[src/rtl/mips_pkg.sv]
// Shared MIPS decode constants, control bundle and hazard FSM encoding.
// Imported by the IF/ID register stage and its control decoder.
package mips_pkg;

    localparam logic [5:0] OP_RTYPE = 6'b000000;
    localparam logic [5:0] OP_LW    = 6'b100011;
    localparam logic [5:0] OP_SW    = 6'b101011;
    localparam logic [5:0] OP_BEQ   = 6'b000100;
    localparam logic [5:0] OP_ADDI  = 6'b001000;
    localparam logic [5:0] OP_J     = 6'b000010;

    localparam logic [1:0] ALUOP_ADD   = 2'b00;
    localparam logic [1:0] ALUOP_SUB   = 2'b01;
    localparam logic [1:0] ALUOP_FUNCT = 2'b10;

    localparam logic [15:0] STALL_MAX = 16'hFFFF;

    typedef enum logic [0:0] {
        ST_RUN    = 1'b0,
        ST_BUBBLE = 1'b1
    } hz_state_t;

    typedef struct packed {
        logic [31:0] instr;
        logic [31:0] pc_plus4;
        logic        valid;
    } if_id_t;

    typedef struct packed {
        logic       regwrite;
        logic       memtoreg;
        logic       mem_write;
        logic       memread;
        logic       alu_src;
        logic       regdst;
        logic       branch;
        logic       jump;
        logic [1:0] aluop;
    } ctrl_t;

    localparam ctrl_t CTRL_NOP = '0;

    // Opcodes whose rt field is a source operand rather than a destination.
    function automatic logic reads_rt(input logic [5:0] op);
        return (op == OP_RTYPE) || (op == OP_SW) || (op == OP_BEQ);
    endfunction

endpackage

[src/rtl/main_control.sv]
// Combinational opcode-to-control decoder for the ID stage.
// Unknown opcodes produce no controls and raise illegal.
module main_control
    import mips_pkg::*;
(
    input  logic [5:0] opcode,
    output ctrl_t      ctrl,
    output logic       illegal
);

    always_comb begin
        ctrl    = CTRL_NOP;
        illegal = 1'b0;
        unique case (1'b1)
            (opcode == OP_RTYPE): begin
                ctrl.regdst   = 1'b1;
                ctrl.regwrite = 1'b1;
                ctrl.aluop    = ALUOP_FUNCT;
            end
            (opcode == OP_LW): begin
                ctrl.alu_src  = 1'b1;
                ctrl.memtoreg = 1'b1;
                ctrl.regwrite = 1'b1;
                ctrl.memread  = 1'b1;
                ctrl.aluop    = ALUOP_ADD;
            end
            (opcode == OP_SW): begin
                ctrl.alu_src   = 1'b1;
                ctrl.mem_write = 1'b1;
                ctrl.aluop     = ALUOP_ADD;
            end
            (opcode == OP_BEQ): begin
                ctrl.branch = 1'b1;
                ctrl.aluop  = ALUOP_SUB;
            end
            (opcode == OP_ADDI): begin
                ctrl.alu_src  = 1'b1;
                ctrl.regwrite = 1'b1;
                ctrl.aluop    = ALUOP_ADD;
            end
            (opcode == OP_J): begin
                ctrl.jump = 1'b1;
            end
            default: begin
                illegal = 1'b1;
            end
        endcase
    end

endmodule

[src/rtl/if_id_stage.sv]
// IF/ID pipeline register with field slicing, control decode,
// load-use hazard FSM and a saturating stall counter.
module if_id_stage
    import mips_pkg::*;
(
    input  logic        clk,
    input  logic        rst,
    input  logic [31:0] if_instr,
    input  logic [31:0] if_pc_plus4,
    input  logic        if_valid,
    input  logic        flush,
    input  logic        ex_memread,
    input  logic [4:0]  ex_rt,
    output logic        id_valid,
    output logic [31:0] id_pc_plus4,
    output logic [5:0]  id_function,
    output logic [4:0]  id_rs,
    output logic [4:0]  id_rt,
    output logic [4:0]  id_rd,
    output logic [4:0]  id_shamt,
    output logic        id_regwrite,
    output logic        id_memtoreg,
    output logic        id_mem_write,
    output logic        id_memread,
    output logic        id_ALUSrc,
    output logic        id_regdst,
    output logic        id_branch,
    output logic        id_jump,
    output logic [1:0]  id_ALUOp,
    output logic        id_illegal,
    output logic        pc_write,
    output logic        ifid_write,
    output logic [15:0] stall_count
);

    if_id_t     ifid_q;
    hz_state_t  state_q;
    hz_state_t  state_d;
    logic [15:0] stall_count_q;
    logic [5:0] opcode;
    logic       hazard;
    logic       bubble;
    logic       live;
    ctrl_t      dec_ctrl;
    ctrl_t      out_ctrl;
    logic       dec_illegal;

    assign opcode      = ifid_q.instr[31:26];
    assign id_rs       = ifid_q.instr[25:21];
    assign id_rt       = ifid_q.instr[20:16];
    assign id_rd       = ifid_q.instr[15:11];
    assign id_shamt    = ifid_q.instr[10:6];
    assign id_function = ifid_q.instr[5:0];
    assign id_valid    = ifid_q.valid;
    assign id_pc_plus4 = ifid_q.pc_plus4;
    assign stall_count = stall_count_q;

    main_control u_main_control (
        .opcode  (opcode),
        .ctrl    (dec_ctrl),
        .illegal (dec_illegal)
    );

    // Load-use check only applies while running; a bubble already covers it.
    assign hazard = (state_q == ST_RUN)
                  & ifid_q.valid
                  & ex_memread
                  & (ex_rt != 5'd0)
                  & ((ex_rt == id_rs)
                     | ((ex_rt == id_rt) & reads_rt(opcode)));

    always_ff @(posedge clk or posedge rst) begin
        if (rst) begin
            state_q <= ST_RUN;
        end else begin
            state_q <= state_d;
        end
    end

    always_comb begin
        state_d = state_q;
        if (flush) begin
            state_d = ST_RUN;
        end else begin
            unique case (state_q)
                ST_RUN:    state_d = hazard ? ST_BUBBLE : ST_RUN;
                ST_BUBBLE: state_d = ST_RUN;
                default:   state_d = ST_RUN;
            endcase
        end
    end

    always_comb begin
        bubble     = hazard & ~flush;
        pc_write   = ~bubble;
        ifid_write = ~bubble;
    end

    // Flush squashes the word; pc_plus4 is left as-is since valid=0 masks it.
    always_ff @(posedge clk or posedge rst) begin
        if (rst) begin
            ifid_q <= '0;
        end else if (flush) begin
            ifid_q.instr <= 32'd0;
            ifid_q.valid <= 1'b0;
        end else if (ifid_write) begin
            ifid_q.instr    <= if_instr;
            ifid_q.pc_plus4 <= if_pc_plus4;
            ifid_q.valid    <= if_valid;
        end
    end

    always_ff @(posedge clk or posedge rst) begin
        if (rst) begin
            stall_count_q <= 16'd0;
        end else if (bubble && (stall_count_q != STALL_MAX)) begin
            stall_count_q <= stall_count_q + 16'd1;
        end
    end

    assign live       = ifid_q.valid & ~bubble;
    assign out_ctrl   = live ? dec_ctrl : CTRL_NOP;
    assign id_illegal = live & dec_illegal;

    assign id_regwrite  = out_ctrl.regwrite;
    assign id_memtoreg  = out_ctrl.memtoreg;
    assign id_mem_write = out_ctrl.mem_write;
    assign id_memread   = out_ctrl.memread;
    assign id_ALUSrc    = out_ctrl.alu_src;
    assign id_regdst    = out_ctrl.regdst;
    assign id_branch    = out_ctrl.branch;
    assign id_jump      = out_ctrl.jump;
    assign id_ALUOp     = out_ctrl.aluop;

endmodule

[config.mk]
export PLATFORM = asap7
export DESIGN_NAME = if_id_stage
export DESIGN_NICKNAME = d
export VERILOG_FILES = /design/src/rtl/mips_pkg.sv /design/src/rtl/main_control.sv /design/src/rtl/if_id_stage.sv
export SDC_FILE = /design/constraint.sdc
export NUM_CORES = 1
export LEC_CHECK = 0
export BUFFER_PORTS_ARGS = -buffer_cell BUFx2_ASAP7_75t_R
export CORE_MARGIN = 1.2
export CORE_UTILIZATION = 56
export CORNER = WC
export CTS_CLUSTER_SIZE = 30
export DETAILED_ROUTE_END_ITERATION = 8
export GPL_TIMING_DRIVEN = 0
export PLACE_DENSITY = 0.88
export SYNTH_ARGS = -nofsm -noshare
export SYNTH_HDL_FRONTEND = slang
export SYNTH_SLANG_ARGS = --single-unit
export TNS_END_PERCENT = 20
[constraint.sdc]
# times in ps, capacitances in fF
create_clock -name clk -period 910 [get_ports clk]
set_clock_uncertainty 5 [all_clocks]
set_input_delay 182 -clock clk [delete_from_list [all_inputs] [get_ports clk]]
set_output_delay 182 -clock clk [all_outputs]
set_load 2 [all_outputs]
Yosys cells after proc, flatten, opt, wreduce, memory -nomap -nowiden:

Cells that the tools add are included.

* output and inout port bits: 88
* bits in registers: 82
* logic and storage cells: 52

* bitwise logic cells: 12
* muxes and demuxes: 16
* add/sub/neg operators: 1
* reductions and logical operators: 9
* equality and inequality tests: 9

Operators by type and width (number)
* $mux 65: 1
* $mux 32: 1
* $add 16x1->16 const B: 1
* $ne 16x16->1 const B: 1
* $eq 6x6->1 const B: 2
* $mux 1: 11
* $eq 5x5->1: 2
* $mux 10: 1
* $and 1x1->1: 8
* $eq 6x2->1 const B: 1
* $eq 6x3->1 const B: 1
* $eq 6x4->1 const B: 1
* $logic_not 6->1: 1
* $reduce_or 3->1: 2
* $reduce_or 6->1: 1
* $reduce_bool 5->1: 1
* $pmux 2 s2: 1
* $not 1->1: 3
* $logic_or 1x1->1: 2
* $ne 2x2->1 const B: 1
* $pmux 1 s2: 1
* $reduce_and 2->1: 1
* $logic_and 1x1->1: 1
* $or 1x1->1: 1

Logic depth before layout (Yosys ltp):

Gate-level depths: netlist (run 1).

* depth in word-level cells: 10
* depth in mapped cells: 8
* depth with buffers taken out: 7

Hierarchy:

From an unflattened synthesis (run 1), not the netlist that was laid out.

* cell total of the unflattened synthesis: 455
* area total of the unflattened synthesis: 63.175 µm²

Modules (own cells, without submodules)
* if_id_stage: area an instance 60.726 µm², seq. area each 31.085 µm², cells each 428, times used 1
* main_control: area an instance 2.449 µm², seq. area each 0.000 µm², cells each 27, times used 1

Worst setup path before layout (run 1):

Ideal clock, no wire load.

* kind: input-to-output
* start: in ex_rt[0]
* end: out id_ALUOp[0]
* required time: 723.0 ps
* stages: 7
* slack: 188.2 ps
* data arrival time: 534.8 ps
* path through: OR5x1 -> AND5x1 -> OAI21x1 -> BUFx3 -> AND2x2 -> AND5x1 -> BUFx2

* word-level cells in the longest chain between the ends: 8
* elaborated cells between the ends (all ways): 11
* those cells by class: eq/ne: 2; mux: 1; bitwise: 7; reduce/logical: 1

Ends and longest elaborated chain
* from (decl): line if_id_stage.sv:13 `input logic [4:0] ex_rt,`
* $eq 5x5->1: line if_id_stage.sv:70 `| ((ex_rt == id_rt) & reads_rt(opcode)));`
* $and 1x1->1: line if_id_stage.sv:70
* $or 1x1->1: line if_id_stage.sv:70
* $and 1x1->1 *: line if_id_stage.sv:69 `& ((ex_rt == id_rs)`
* $and 1x1->1 *: line if_id_stage.sv:94 `bubble = hazard & ~flush;`
* $not 1->1 (no source line) *
* $and 1x1->1 *: line if_id_stage.sv:121 `assign live = ifid_q.valid & ~bubble;`
* $mux 10 *: line if_id_stage.sv:122 `assign out_ctrl = live ? dec_ctrl : CTRL_NOP;`
* to (decl): line if_id_stage.sv:29 `output logic [1:0] id_ALUOp,`

Every way passes the cells marked *; elsewhere a longest branch is shown, timed or not.

Worst setup path after layout (run 1):

* start: reg ifid_q[62] in the netlist's numbering
* end: out id_ALUOp[0]

* word-level cells in the longest chain between the ends: 10
* elaborated cells between the ends (all ways): 13
* those cells by class: eq/ne: 2; mux: 2; bitwise: 6; reduce/logical: 3

Ends and longest elaborated chain
* from (decl): line if_id_stage.sv:36 `if_id_t ifid_q;`
* $eq 6x6->1 / $logic_not 6->1 (equally long branches): line mips_pkg.sv:45, main_control.sv:15
* $logic_or 1x1->1 (2 in a row): line mips_pkg.sv:45 `return (op == OP_RTYPE) || (op == OP_SW) || (op == OP_BEQ);`
* $and 1x1->1: line if_id_stage.sv:70
* $or 1x1->1: line if_id_stage.sv:70
* $and 1x1->1: line if_id_stage.sv:69
* $and 1x1->1: line if_id_stage.sv:94
* $not 1->1 (no source line)
* $and 1x1->1: line if_id_stage.sv:121
* $mux 10 *: line if_id_stage.sv:122

Marks and branches as above.

==> results of run 1 <==
[critical path, stage by stage (launching register included)]
cell	delay (ps)
DFFASRHQNx1	130
INVx1	50
AO31x2	38
AND4x1	27
OAI21x1	54
BUFx3	61
AND2x2	46
AND5x1	67
BUFx2	33
BUFx2	30
[where the power goes]
| part | internal (uW) | total [uW] | switching, uW |
|---|---|---|---|
| logic | 21.3 | 40.2 | 18.2 |
| clock network | 21.2 | 47.3 | 26.1 |
| registers | 67.0 | 71.3 | 4.11 |
| total | 110 | 159 | 48.4 |
[cells in the mapped netlist (all sizes together)]
library cell | number | area share
XNOR2 | 11 | 0.030
AND2 | 3 | 0.0051
OR5 | 4 | 0.0077
AOI21 | 1 | 0.0019
NAND2 | 32 | 0.045
BUF | 81 | 0.096
DFFASRHQN | 82 | 0.50
NOR2 | 2 | 0.0037
AO221 | 1 | 0.0023
AO32 | 1 | 0.0019
AND4 | 6 | 0.0098
OR3 | 9 | 0.014
INV | 85 | 0.060
AND5 | 3 | 0.0056
OA21 | 33 | 0.054
XOR2 | 10 | 0.026
MAJ | 1 | 0.0021
AOI211 | 1 | 0.0028
OAI21 | 3 | 0.0056
AO31 | 1 | 0.0037
TIEHI | 1 | 0.00070
AO21 | 36 | 0.050
AND3 | 41 | 0.057
NOR3 | 1 | 0.0026
OR4 | 9 | 0.015
[layout make-up]
type,instances,area (um2)
plain buffers,81,6.01
clock buffers,14,1.46
clock inverters,1,0.0729
fillers,528,25.2
inverters,85,3.78
multi-input cells,209,21.7
flip-flops and latches,82,31.1
well taps,76,2.22
tie cells,82,3.59
repair buffers,163,12.4
[cells by family after synthesis]
logic type	count (synthesis)	synth area share
buffers and inverters	166	0.156
AND/OR/NAND/NOR	110	0.166
flip-flops	82	0.497
AO/OA/AOI/OAI	77	0.122
XOR/XNOR	21	0.0557
adder cells (fa/ha/maj)	1	0.00210
other	1	0.000699
[flip-flops by register name, indices dropped and copies added, names as in the netlist]
signal,cells
id_rs,5
id_valid,1
ifid_q,6
id_shamt,5
id_function,6
state_q,1
id_rt,5
stall_count,16
id_pc_plus4,32
id_rd,5
[metal layers]
layer  global-route usage  vias to the layer above
M1                      -                     1809
M2                  0.207                     2494
M3                  0.192                      380
M4                 0.0491                       92
M5                 0.0417                        0
M6                      0                        0
M7                      0                        -
[path summary, 6_finish.rpt]
kind	startpoint	to	slack [ps]	cells after the start
max in group asynchronous	rst	stall_count[8]$_DFFE_PP0P_	732	3
worst max register to register	stall_count[0]$_DFFE_PP0P_	stall_count[8]$_DFFE_PP0P_	330	7
worst max-delay path	ifid_q[62]$_DFFE_PP0P_	id_ALUOp[0]	89	9
min in group clk	stall_count[14]$_DFFE_PP0P_	stall_count[14]$_DFFE_PP0P_	83	1
worst min register to register	stall_count[14]$_DFFE_PP0P_	stall_count[14]$_DFFE_PP0P_	83	1
worst min-delay path	rst	id_pc_plus4[17]$_DFFE_PP0P_	77	2
[per-stage QoR]
stage	std cells	util	instance area (um2)	hold WS (ps)	power (uW)
after floorplan	539	-	66.1	81.1	99.9
after global placement	776	0.745	80.0	85.0	112
after detailed placement	778	0.751	80.7	89.8	113
after CTS	793	0.765	82.2	73.3	160
after global routing	793	0.765	82.2	66.0	165
final	793	0.765	82.2	76.8	159
==> flow_metrics.py, run 1 <==
metrics = {
    "route": {
        "drtIter0Drc": 93,
        "drc": 0,
        "viasPerCell": 6.02,
        "ant_nets": 0,
        "wl_m3_um": 640,
        "m2_length_um": 438,
        "first_pass_iters": 4,
        "maxUsedRoutingLayer": "M5",
        "vias": 4775,
        "wl_per_cell_um": 1.72,
        "m4_length_um": 200,
        "wl_mm": 1.36,
    },
    "clocking": {
        "cts_buffers": 9,
        "holdBufCountCts": 0,
        "clock_latency_ps": 98,
        "clock-root-buffer": "BUFx2",
        "cts_sinks": 82,
        "cts_setup_buffers": 0,
        "cts_resized": 0,
        "path_clk_slew_ps": 59,
        "clockBufferDepth": 2,
        "h-tree-depth": 3,
        "cts_tree": "done",
    },
    "floorplan": {
        "top_level_ports": 162,
        "dieArea_um2": 168,
        "rows": 38,
        "die_height_um": 13.0,
        "start_util": 0.582,
        "coreArea_um2": 107,
        "fp.dieW_um": 13.0,
    },
    "job": {
        "drv_cap": 0,
    },
    "finish": {
        "final_common_cell": "BUFx2",
        "final_nets": 787,
        "num_antenna_cells": 0,
        "final_cell_mix": "BUFx2 (249), INVx1 (83), DFFASRHQNx1 (82), TIEHIx1 (82), AND3x1 (41)",
        "drive_above_1_share": 0.446,
        "syn_to_final_growth_pct": 31.5,
    },
    "sta": {
        "max_freq_mhz": 1220,
        "slew-limit-headroom": 0.669,
        "slew_viol_final": 0,
        "hold_viol": 0,
        "worst_slack_ps": 89.3,
        "rsz0062_at_grt": "false",
        "period_needed_ps": 821,
        "min_period_over_period": 0.902,
        "setup_viol": 0,
        "tightest_slew_ps": 106,
        "finalSetupTns_ps": 0,
    },
    "power_and_ir_drop": {
        "ir_worst_vdd_mv": 1.14,
        "p_leak_uw": 0.828,
        "power.density_nw_per_um2": 1930,
    },
    "placed_design": {
        "gp_congestion": 0.532,
        "dpl.hpwl_mm": 1.10,
        "port_buffers": 161,
        "pre_cts_ws_ps": 105,
    },
    "worst_hold_path": {
        "min-delay-path-class": "input port to asynchronous set/reset pin",
    },
    "worst_setup_path": {
        "cp_max_fo": 10,
        "path_class": "flip-flop to output pin",
        "worst_ep_arrival_time_ps": 634,
        "cp.required_ps": 723,
        "start_kind": "flip-flop",
        "cp-end-kind": "output pin",
    },
    "logic_synthesis": {
        "syn_avg_cell_area_um2": 0.137,
        "synth-seq-area-share": 0.497,
        "ys_ff_latch": 82,
        "yosysWarnings": 1,
        "synthDistinctLibCells": 35,
        "synth_area_um2": 62.5,
        "netlist_instances": 458,
    },
    "run_status": {
        "outcome": "complete, no violations",
    },
    "grt": {
        "track_usage": 0.0987,
        "grt_pass1_vias": 4567,
        "grt_pass1_wl_mm": 2.15,
        "grt_max_degree": 40,
        "grt-ovfl-total": 0,
    },
}
(Power assumes the default switching activity.)
==> run 2, diff against run 1 <==
- ABC_AREA: default -> 1
- CORE_ASPECT_RATIO: default -> 1.5
- CORE_UTILIZATION: 56 -> 57
==> flow_metrics.py, run 2 <==
metrics = {
    "run_status": {
        "outcome": "complete, no violations",
    },
    "clocking": {
        "clock_latency_ps": 93,
        "holdBufCountCts": 0,
        "path_clk_slew_ps": 40,
        "cts_sinks": 82,
        "cts_resized": 0,
        "clockBufferDepth": 2,
        "clock-root-buffer": "BUFx4",
        "h-tree-depth": 3,
        "cts_setup_buffers": 0,
        "cts_buffers": 9,
        "cts_tree": "done",
    },
    "grt": {
        "grt_pass1_wl_mm": 2.33,
        "use_m2": 0.176,
        "top_usage_layer": "M3",
        "use_m3": 0.214,
        "grt_pass1_vias": 5024,
        "m4_usage": 0.0440,
        "track_usage": 0.0987,
        "grt-ovfl-total": 0,
        "grt_max_degree": 39,
    },
    "worst_setup_path": {
        "path_class": "flip-flop to output pin",
        "slowest_delay_ps": 119,
        "cp_num_buf_inv": 4,
        "cp_max_fo": 11,
        "worst_ep_arrival_time_ps": 616,
        "cp.required_ps": 723,
        "start_kind": "flip-flop",
        "cp_top_family": "simple AND/OR/NAND/NOR gates",
        "path_cells": "NAND2x1 -> NOR2x2 -> NAND2x2 -> AND2x2 -> OAI21x1 -> NAND2x1 -> BUFx3 -> BUFx4f -> BUFx2 -> BUFx2",
        "cp-end-kind": "output pin",
        "rrSetupSlack_ps": 391,
        "cpMaxStageDelayCell": "DFFASRHQNx1",
    },
    "finish": {
        "largest_reg_flops": 32,
        "final_cell_mix": "BUFx2 (233), OAI21x1 (94), INVx1 (85)",
        "n_fill_cell": 618,
        "final_nets": 837,
        "final_cells": 866,
        "seqCellArea_um2": 31.1,
        "num_antenna_cells": 0,
        "syn_to_final_growth_pct": 29.2,
        "drive_above_1_share": 0.393,
        "final_common_cell": "BUFx2",
        "multi_input_area_um2": 28.5,
    },
    "floorplan": {
        "die_height_um": 15.9,
        "rows": 49,
        "top_level_ports": 162,
        "fp.dieW_um": 11.4,
        "coreArea_um2": 119,
        "start_util": 0.586,
        "dieArea_um2": 182,
    },
    "logic_synthesis": {
        "async_flop_share": 1.00,
        "ys_ff_latch": 82,
        "synth_flop_cell": "DFFASRHQNx1",
        "synth-seq-area-share": 0.447,
        "yosysMostFrequentCell": "OAI21x1",
        "synthDistinctLibCells": 26,
        "yosys-top-cells-area": "DFFASRHQNx1 (45%), OAI21x1 (16%), NAND2x1 (10%)",
        "synth_area_um2": 69.5,
        "synthTopCellsByCount": "OAI21x1 (94), INVx1 (86), DFFASRHQNx1 (82), NAND2x1 (82), BUFx2 (71)",
        "netlist_instances": 508,
        "yosysWarnings": 1,
        "synth_top_area_frac": 0.447,
        "syn_avg_cell_area_um2": 0.137,
        "yosys.area.top_type": "DFFASRHQNx1",
    },
    "sta": {
        "slew-limit-headroom": 0.635,
        "min_period_over_period": 0.883,
        "worst_slack_ps": 107,
        "finalSetupTns_ps": 0,
        "hold_viol": 0,
        "rsz0062_at_grt": "false",
        "setup_viol": 0,
        "tightest_slew_ps": 117,
        "slew_viol_final": 0,
        "period_needed_ps": 803,
        "max_freq_mhz": 1250,
    },
    "worst_hold_path": {
        "min-delay-path-class": "flip-flop to flip-flop",
    },
    "power_and_ir_drop": {
        "ir_worst_vdd_mv": 0.676,
        "p_leak_uw": 0.900,
        "power.density_nw_per_um2": 1750,
    },
    "route": {
        "wl_mm": 1.41,
        "drtIter0Drc": 72,
        "viasPerCell": 5.58,
        "drc": 0,
        "first_pass_iters": 4,
        "wl_per_cell_um": 1.63,
        "ant_nets": 0,
        "vias": 4829,
    },
    "placed_design": {
        "port_buffers": 161,
        "dp_cells": 850,
        "dpl.hpwl_mm": 1.20,
        "pre_cts_ws_ps": 148,
        "gp_congestion": 0.584,
    },
    "job": {
        "drv_cap": 0,
    },
}
==> run 2: cell count changes in the layout (fill, tap and decap cells not counted), sizes merged, moves of 9 or more <==
cell and delta:
OR4 -9, NOR2 +26, OAI21 +91, OA21 -32, AND3 -36, AO21 -34, NAND2 +54
==> run 2: metrics by stage <==
stage,hold WS [ps],instance area (um2),power [uW],utilization
floorplan,74.2,73.1,97.4,-
global placement,76.5,87.7,110,0.739
detailed placement,77.4,88.3,112,0.745
CTS,76.6,89.8,158,0.758
global route,79.2,89.8,163,0.758
finish,75.9,89.8,157,0.758
==> run 2: path summary, 6_finish.rpt <==
check                                             from                     endpoint  cells past startpoint
hold / removal             id_pc_plus4[17]$_DFFE_PP0P_  id_pc_plus4[17]$_DFFE_PP0P_                      1
min in group asynchronous                          rst   id_function[3]$_DFFE_PP0P_                      2
setup / recovery                ifid_q[63]$_DFFE_PP0P_                     pc_write                     10
max in group asynchronous                          rst   stall_count[6]$_DFFE_PP0P_                      4
hold reg to reg            id_pc_plus4[17]$_DFFE_PP0P_  id_pc_plus4[17]$_DFFE_PP0P_                      1
setup reg to reg                ifid_q[63]$_DFFE_PP0P_  id_pc_plus4[21]$_DFFE_PP0P_                     10
==> run 2: layout make-up <==
cell class	count	area share
timing repair buffer	163	0.138
multi-input combinational	258	0.317
tie	82	0.0399
clock buffer	10	0.0110
tap	98	0.0318
clock inverter	6	0.00568
sequential	82	0.346
buffer	79	0.0670
inverter	88	0.0437
==> run 2: kinds of logic (layout without fill, tap and decap cells) <==
| family | after synthesis | after routing | share of synthesized area |
|---|---|---|---|
| buffers and inverters | 167 | 346 | 0.142 |
| and+or+nand+nor | 133 | 133 | 0.185 |
| AOI/OAI and AO/OA | 99 | 99 | 0.165 |
| DFF | 82 | 82 | 0.447 |
| xor gates and xnor gates | 26 | 26 | 0.0600 |
| other | 1 | 82 | 0.000629 |
==> run 2: worst register-to-register path: cells and delay by family (launching register included) <==
family,cells,stage delay [ps]
AND/OR/NAND/NOR,5,177
flip-flops,1,119
AO/OA/AOI/OAI,3,81
buffers and inverters,2,108
==> run 2: routing by layer <==
layer | up-vias | wire length, um
M1 | 1900 | -
M2 | 2523 | 416
M3 | 307 | 730
M4 | 99 | 151
M5 | 0 | 110
M6 | 0 | 0
M7 | - | 0
==> run 2: power by group <==
part	switching, uW	leakage (uW)	internal [uW]	total, uW
clock network	30.0	0.0239	17.4	47.4
registers	4.67	0.178	63.8	68.7
logic	21.2	0.698	19.2	41.1
==> run 3, diff against run 2 <==
- BUFFER_PORTS_ARGS: -buffer_cell BUFx2_ASAP7_75t_R -> default
- CORE_UTILIZATION: 57 -> 65
- DONT_BUFFER_PORTS: default -> 1
- PLACE_DENSITY: 0.88 -> 0.85
==> flow_metrics.py, run 3 (synthesis results as in run 2) <==
metrics = {
    "worst_setup_path": {
        "start_kind": "flip-flop",
        "worst_ep_arrival_time_ps": 596,
        "cp-end-kind": "output pin",
        "rr_endpoint": "id_pc_plus4[24]$_DFFE_PP0P_",
        "r2r_cells": 10,
        "path_class": "flip-flop to output pin",
        "rrSetupSlack_ps": 391,
        "cp.required_ps": 723,
        "worst_r2r_startpoint": "ifid_q[63]$_DFFE_PP0P_",
        "cp_max_fo": 10,
    },
    "finish": {
        "n_fill_cell": 581,
        "final_nets": 676,
        "num_antenna_cells": 0,
        "largest_reg_flops": 32,
        "drive_above_1_share": 0.232,
        "seqCellArea_um2": 31.1,
        "stdcell_area_um2": 78.1,
        "syn_to_final_growth_pct": 12.4,
        "final_cells": 699,
        "final_cell_mix": "OAI21x1 (94), INVx1 (85), NAND2x1 (82), DFFASRHQNx1 (82), TIEHIx1 (82)",
        "final_common_cell": "OAI21x1",
        "final_util": 0.752,
        "multi_input_area_um2": 28.5,
    },
    "power_and_ir_drop": {
        "power.density_nw_per_um2": 1940,
        "ir_worst_vdd_mv": 0.670,
        "switching_share": 0.335,
        "p_leak_uw": 0.705,
        "p_int_uw": 100,
        "p_sw_uw": 50.7,
        "p_seq_frac": 0.454,
        "total_power_uw": 151,
        "p_comb_frac": 0.202,
        "p_clk_frac": 0.344,
    },
    "sta": {
        "max_freq_mhz": 1280,
        "slew-limit-headroom": 0.628,
        "finalSetupTns_ps": 0,
        "hold_viol": 0,
        "rsz0062_at_grt": "false",
        "tightest_slew_ps": 119,
        "slew_viol_final": 0,
        "period_needed_ps": 783,
        "min_period_over_period": 0.861,
        "setup_viol": 0,
    },
    "placed_design": {
        "placed_cell_area_um2": 76.4,
        "gp_congestion": 0.570,
        "dp_cells": 683,
        "dpl.hpwl_mm": 1.08,
        "port_buffers": 0,
    },
    "grt": {
        "grt-ovfl-total": 0,
        "m4_usage": 0.0608,
        "top_usage_layer": "M3",
        "use_m3": 0.196,
        "grt_max_degree": 39,
        "track_usage": 0.0983,
        "grt_pass1_wl_mm": 2.07,
        "use_m2": 0.176,
        "grt_pass1_vias": 4170,
    },
    "clocking": {
        "clockBufferDepth": 2,
        "cts_sinks": 82,
        "cts_buffers": 9,
        "cts_resized": 0,
        "path_clk_slew_ps": 37,
        "h-tree-depth": 3,
        "cts_setup_buffers": 0,
        "clock-root-buffer": "BUFx4",
        "holdBufCountCts": 0,
        "cts_tree": "done",
        "clock_latency_ps": 92,
    },
    "route": {
        "vias": 4196,
        "drc": 0,
        "ant_nets": 0,
        "wl_per_cell_um": 1.85,
        "viasPerCell": 6.00,
        "wl_mm": 1.29,
        "drtIter0Drc": 61,
        "first_pass_iters": 6,
    },
    "floorplan": {
        "die_height_um": 15.1,
        "start_util": 0.669,
        "dieArea_um2": 163,
        "rows": 46,
        "coreArea_um2": 104,
        "top_level_ports": 162,
        "fp.dieW_um": 10.8,
    },
    "worst_hold_path": {
        "min-delay-path-class": "input port to asynchronous set/reset pin",
    },
    "run_status": {
        "outcome": "complete, no violations",
    },
    "job": {
        "drv_cap": 0,
    },
}
-- run 3: cell types whose count changed in the layout (fill, tap and decap cells not counted) --
| cell | previous run | this run |
|---|---|---|
| BUFx2 | 233 | 73 |
| INVx3 | 1 | 2 |
| INVx5 | 0 | 1 |
| INVx4 | 6 | 1 |
| BUFx10 | 0 | 2 |
-- run 3: power groups by stage --
stage / sequential (uW) / combinational [uW] / clock, uW
finish: 68.7 / 30.6 / 52.1
detailed placement: 70.4 / 30.8 / 0
CTS: 68.8 / 30.9 / 52.4
floorplan: 69.9 / 27.5 / 0
global placement: 70.4 / 29.5 / 0
global route: 69.1 / 32.6 / 55.0
-- run 3: per-stage QoR --
stage / setup slack, ps / hold WS [ps]
after floorplan: 227 / 74.2
after global placement: 199 / 76.0
after detailed placement: 197 / 77.0
after CTS: 120 / 56.8
after global routing: 97.3 / 52.4
final: 127 / 59.4
-- run 3: critical path: stages (launching register included) --
cell	delay [ps]
DFFASRHQNx1	118
NAND2x1	47
NOR2x2	35
NAND2x2	32
AND2x2	39
OAI21x1	20
NAND2x1	45
BUFx3	61
AND3x1	62
BUFx2	42
-- run 3: worst max-delay path by stage --
stage	start	to	slack, ps
2_1_floorplan	ex_rt[3]	id_ALUOp[0]	227
3_3_place_gp	ex_rt[3]	id_ALUOp[0]	199
3_5_place_dp	ex_rt[3]	id_ALUOp[0]	197
4_1_cts	ifid_q[63]$_DFFE_PP0P_	id_ALUOp[0]	120
5_1_grt	ifid_q[63]$_DFFE_PP0P_	id_ALUOp[0]	97
6_report	ifid_q[63]$_DFFE_PP0P_	id_ALUOp[0]	127
-- run 3: layer usage --
| metal | wire length, um | up-vias |
|---|---|---|
| M1 | - | 1578 |
| M2 | 382 | 2241 |
| M3 | 623 | 287 |
| M4 | 178 | 90 |
| M5 | 105 | 0 |
| M6 | 0 | 0 |
| M7 | 0 | - |
-- run 3: layout make-up --
class	instances	area share
Timing Repair Buffer	2	0.00821
Tap cell	92	0.0343
Sequential cell	82	0.398
Inverter	88	0.0502
Clock inverter	3	0.00317
Clock buffer	13	0.0188
Multi-Input combinational cell	258	0.365
Buffer	79	0.0771
Tie cell	82	0.0459
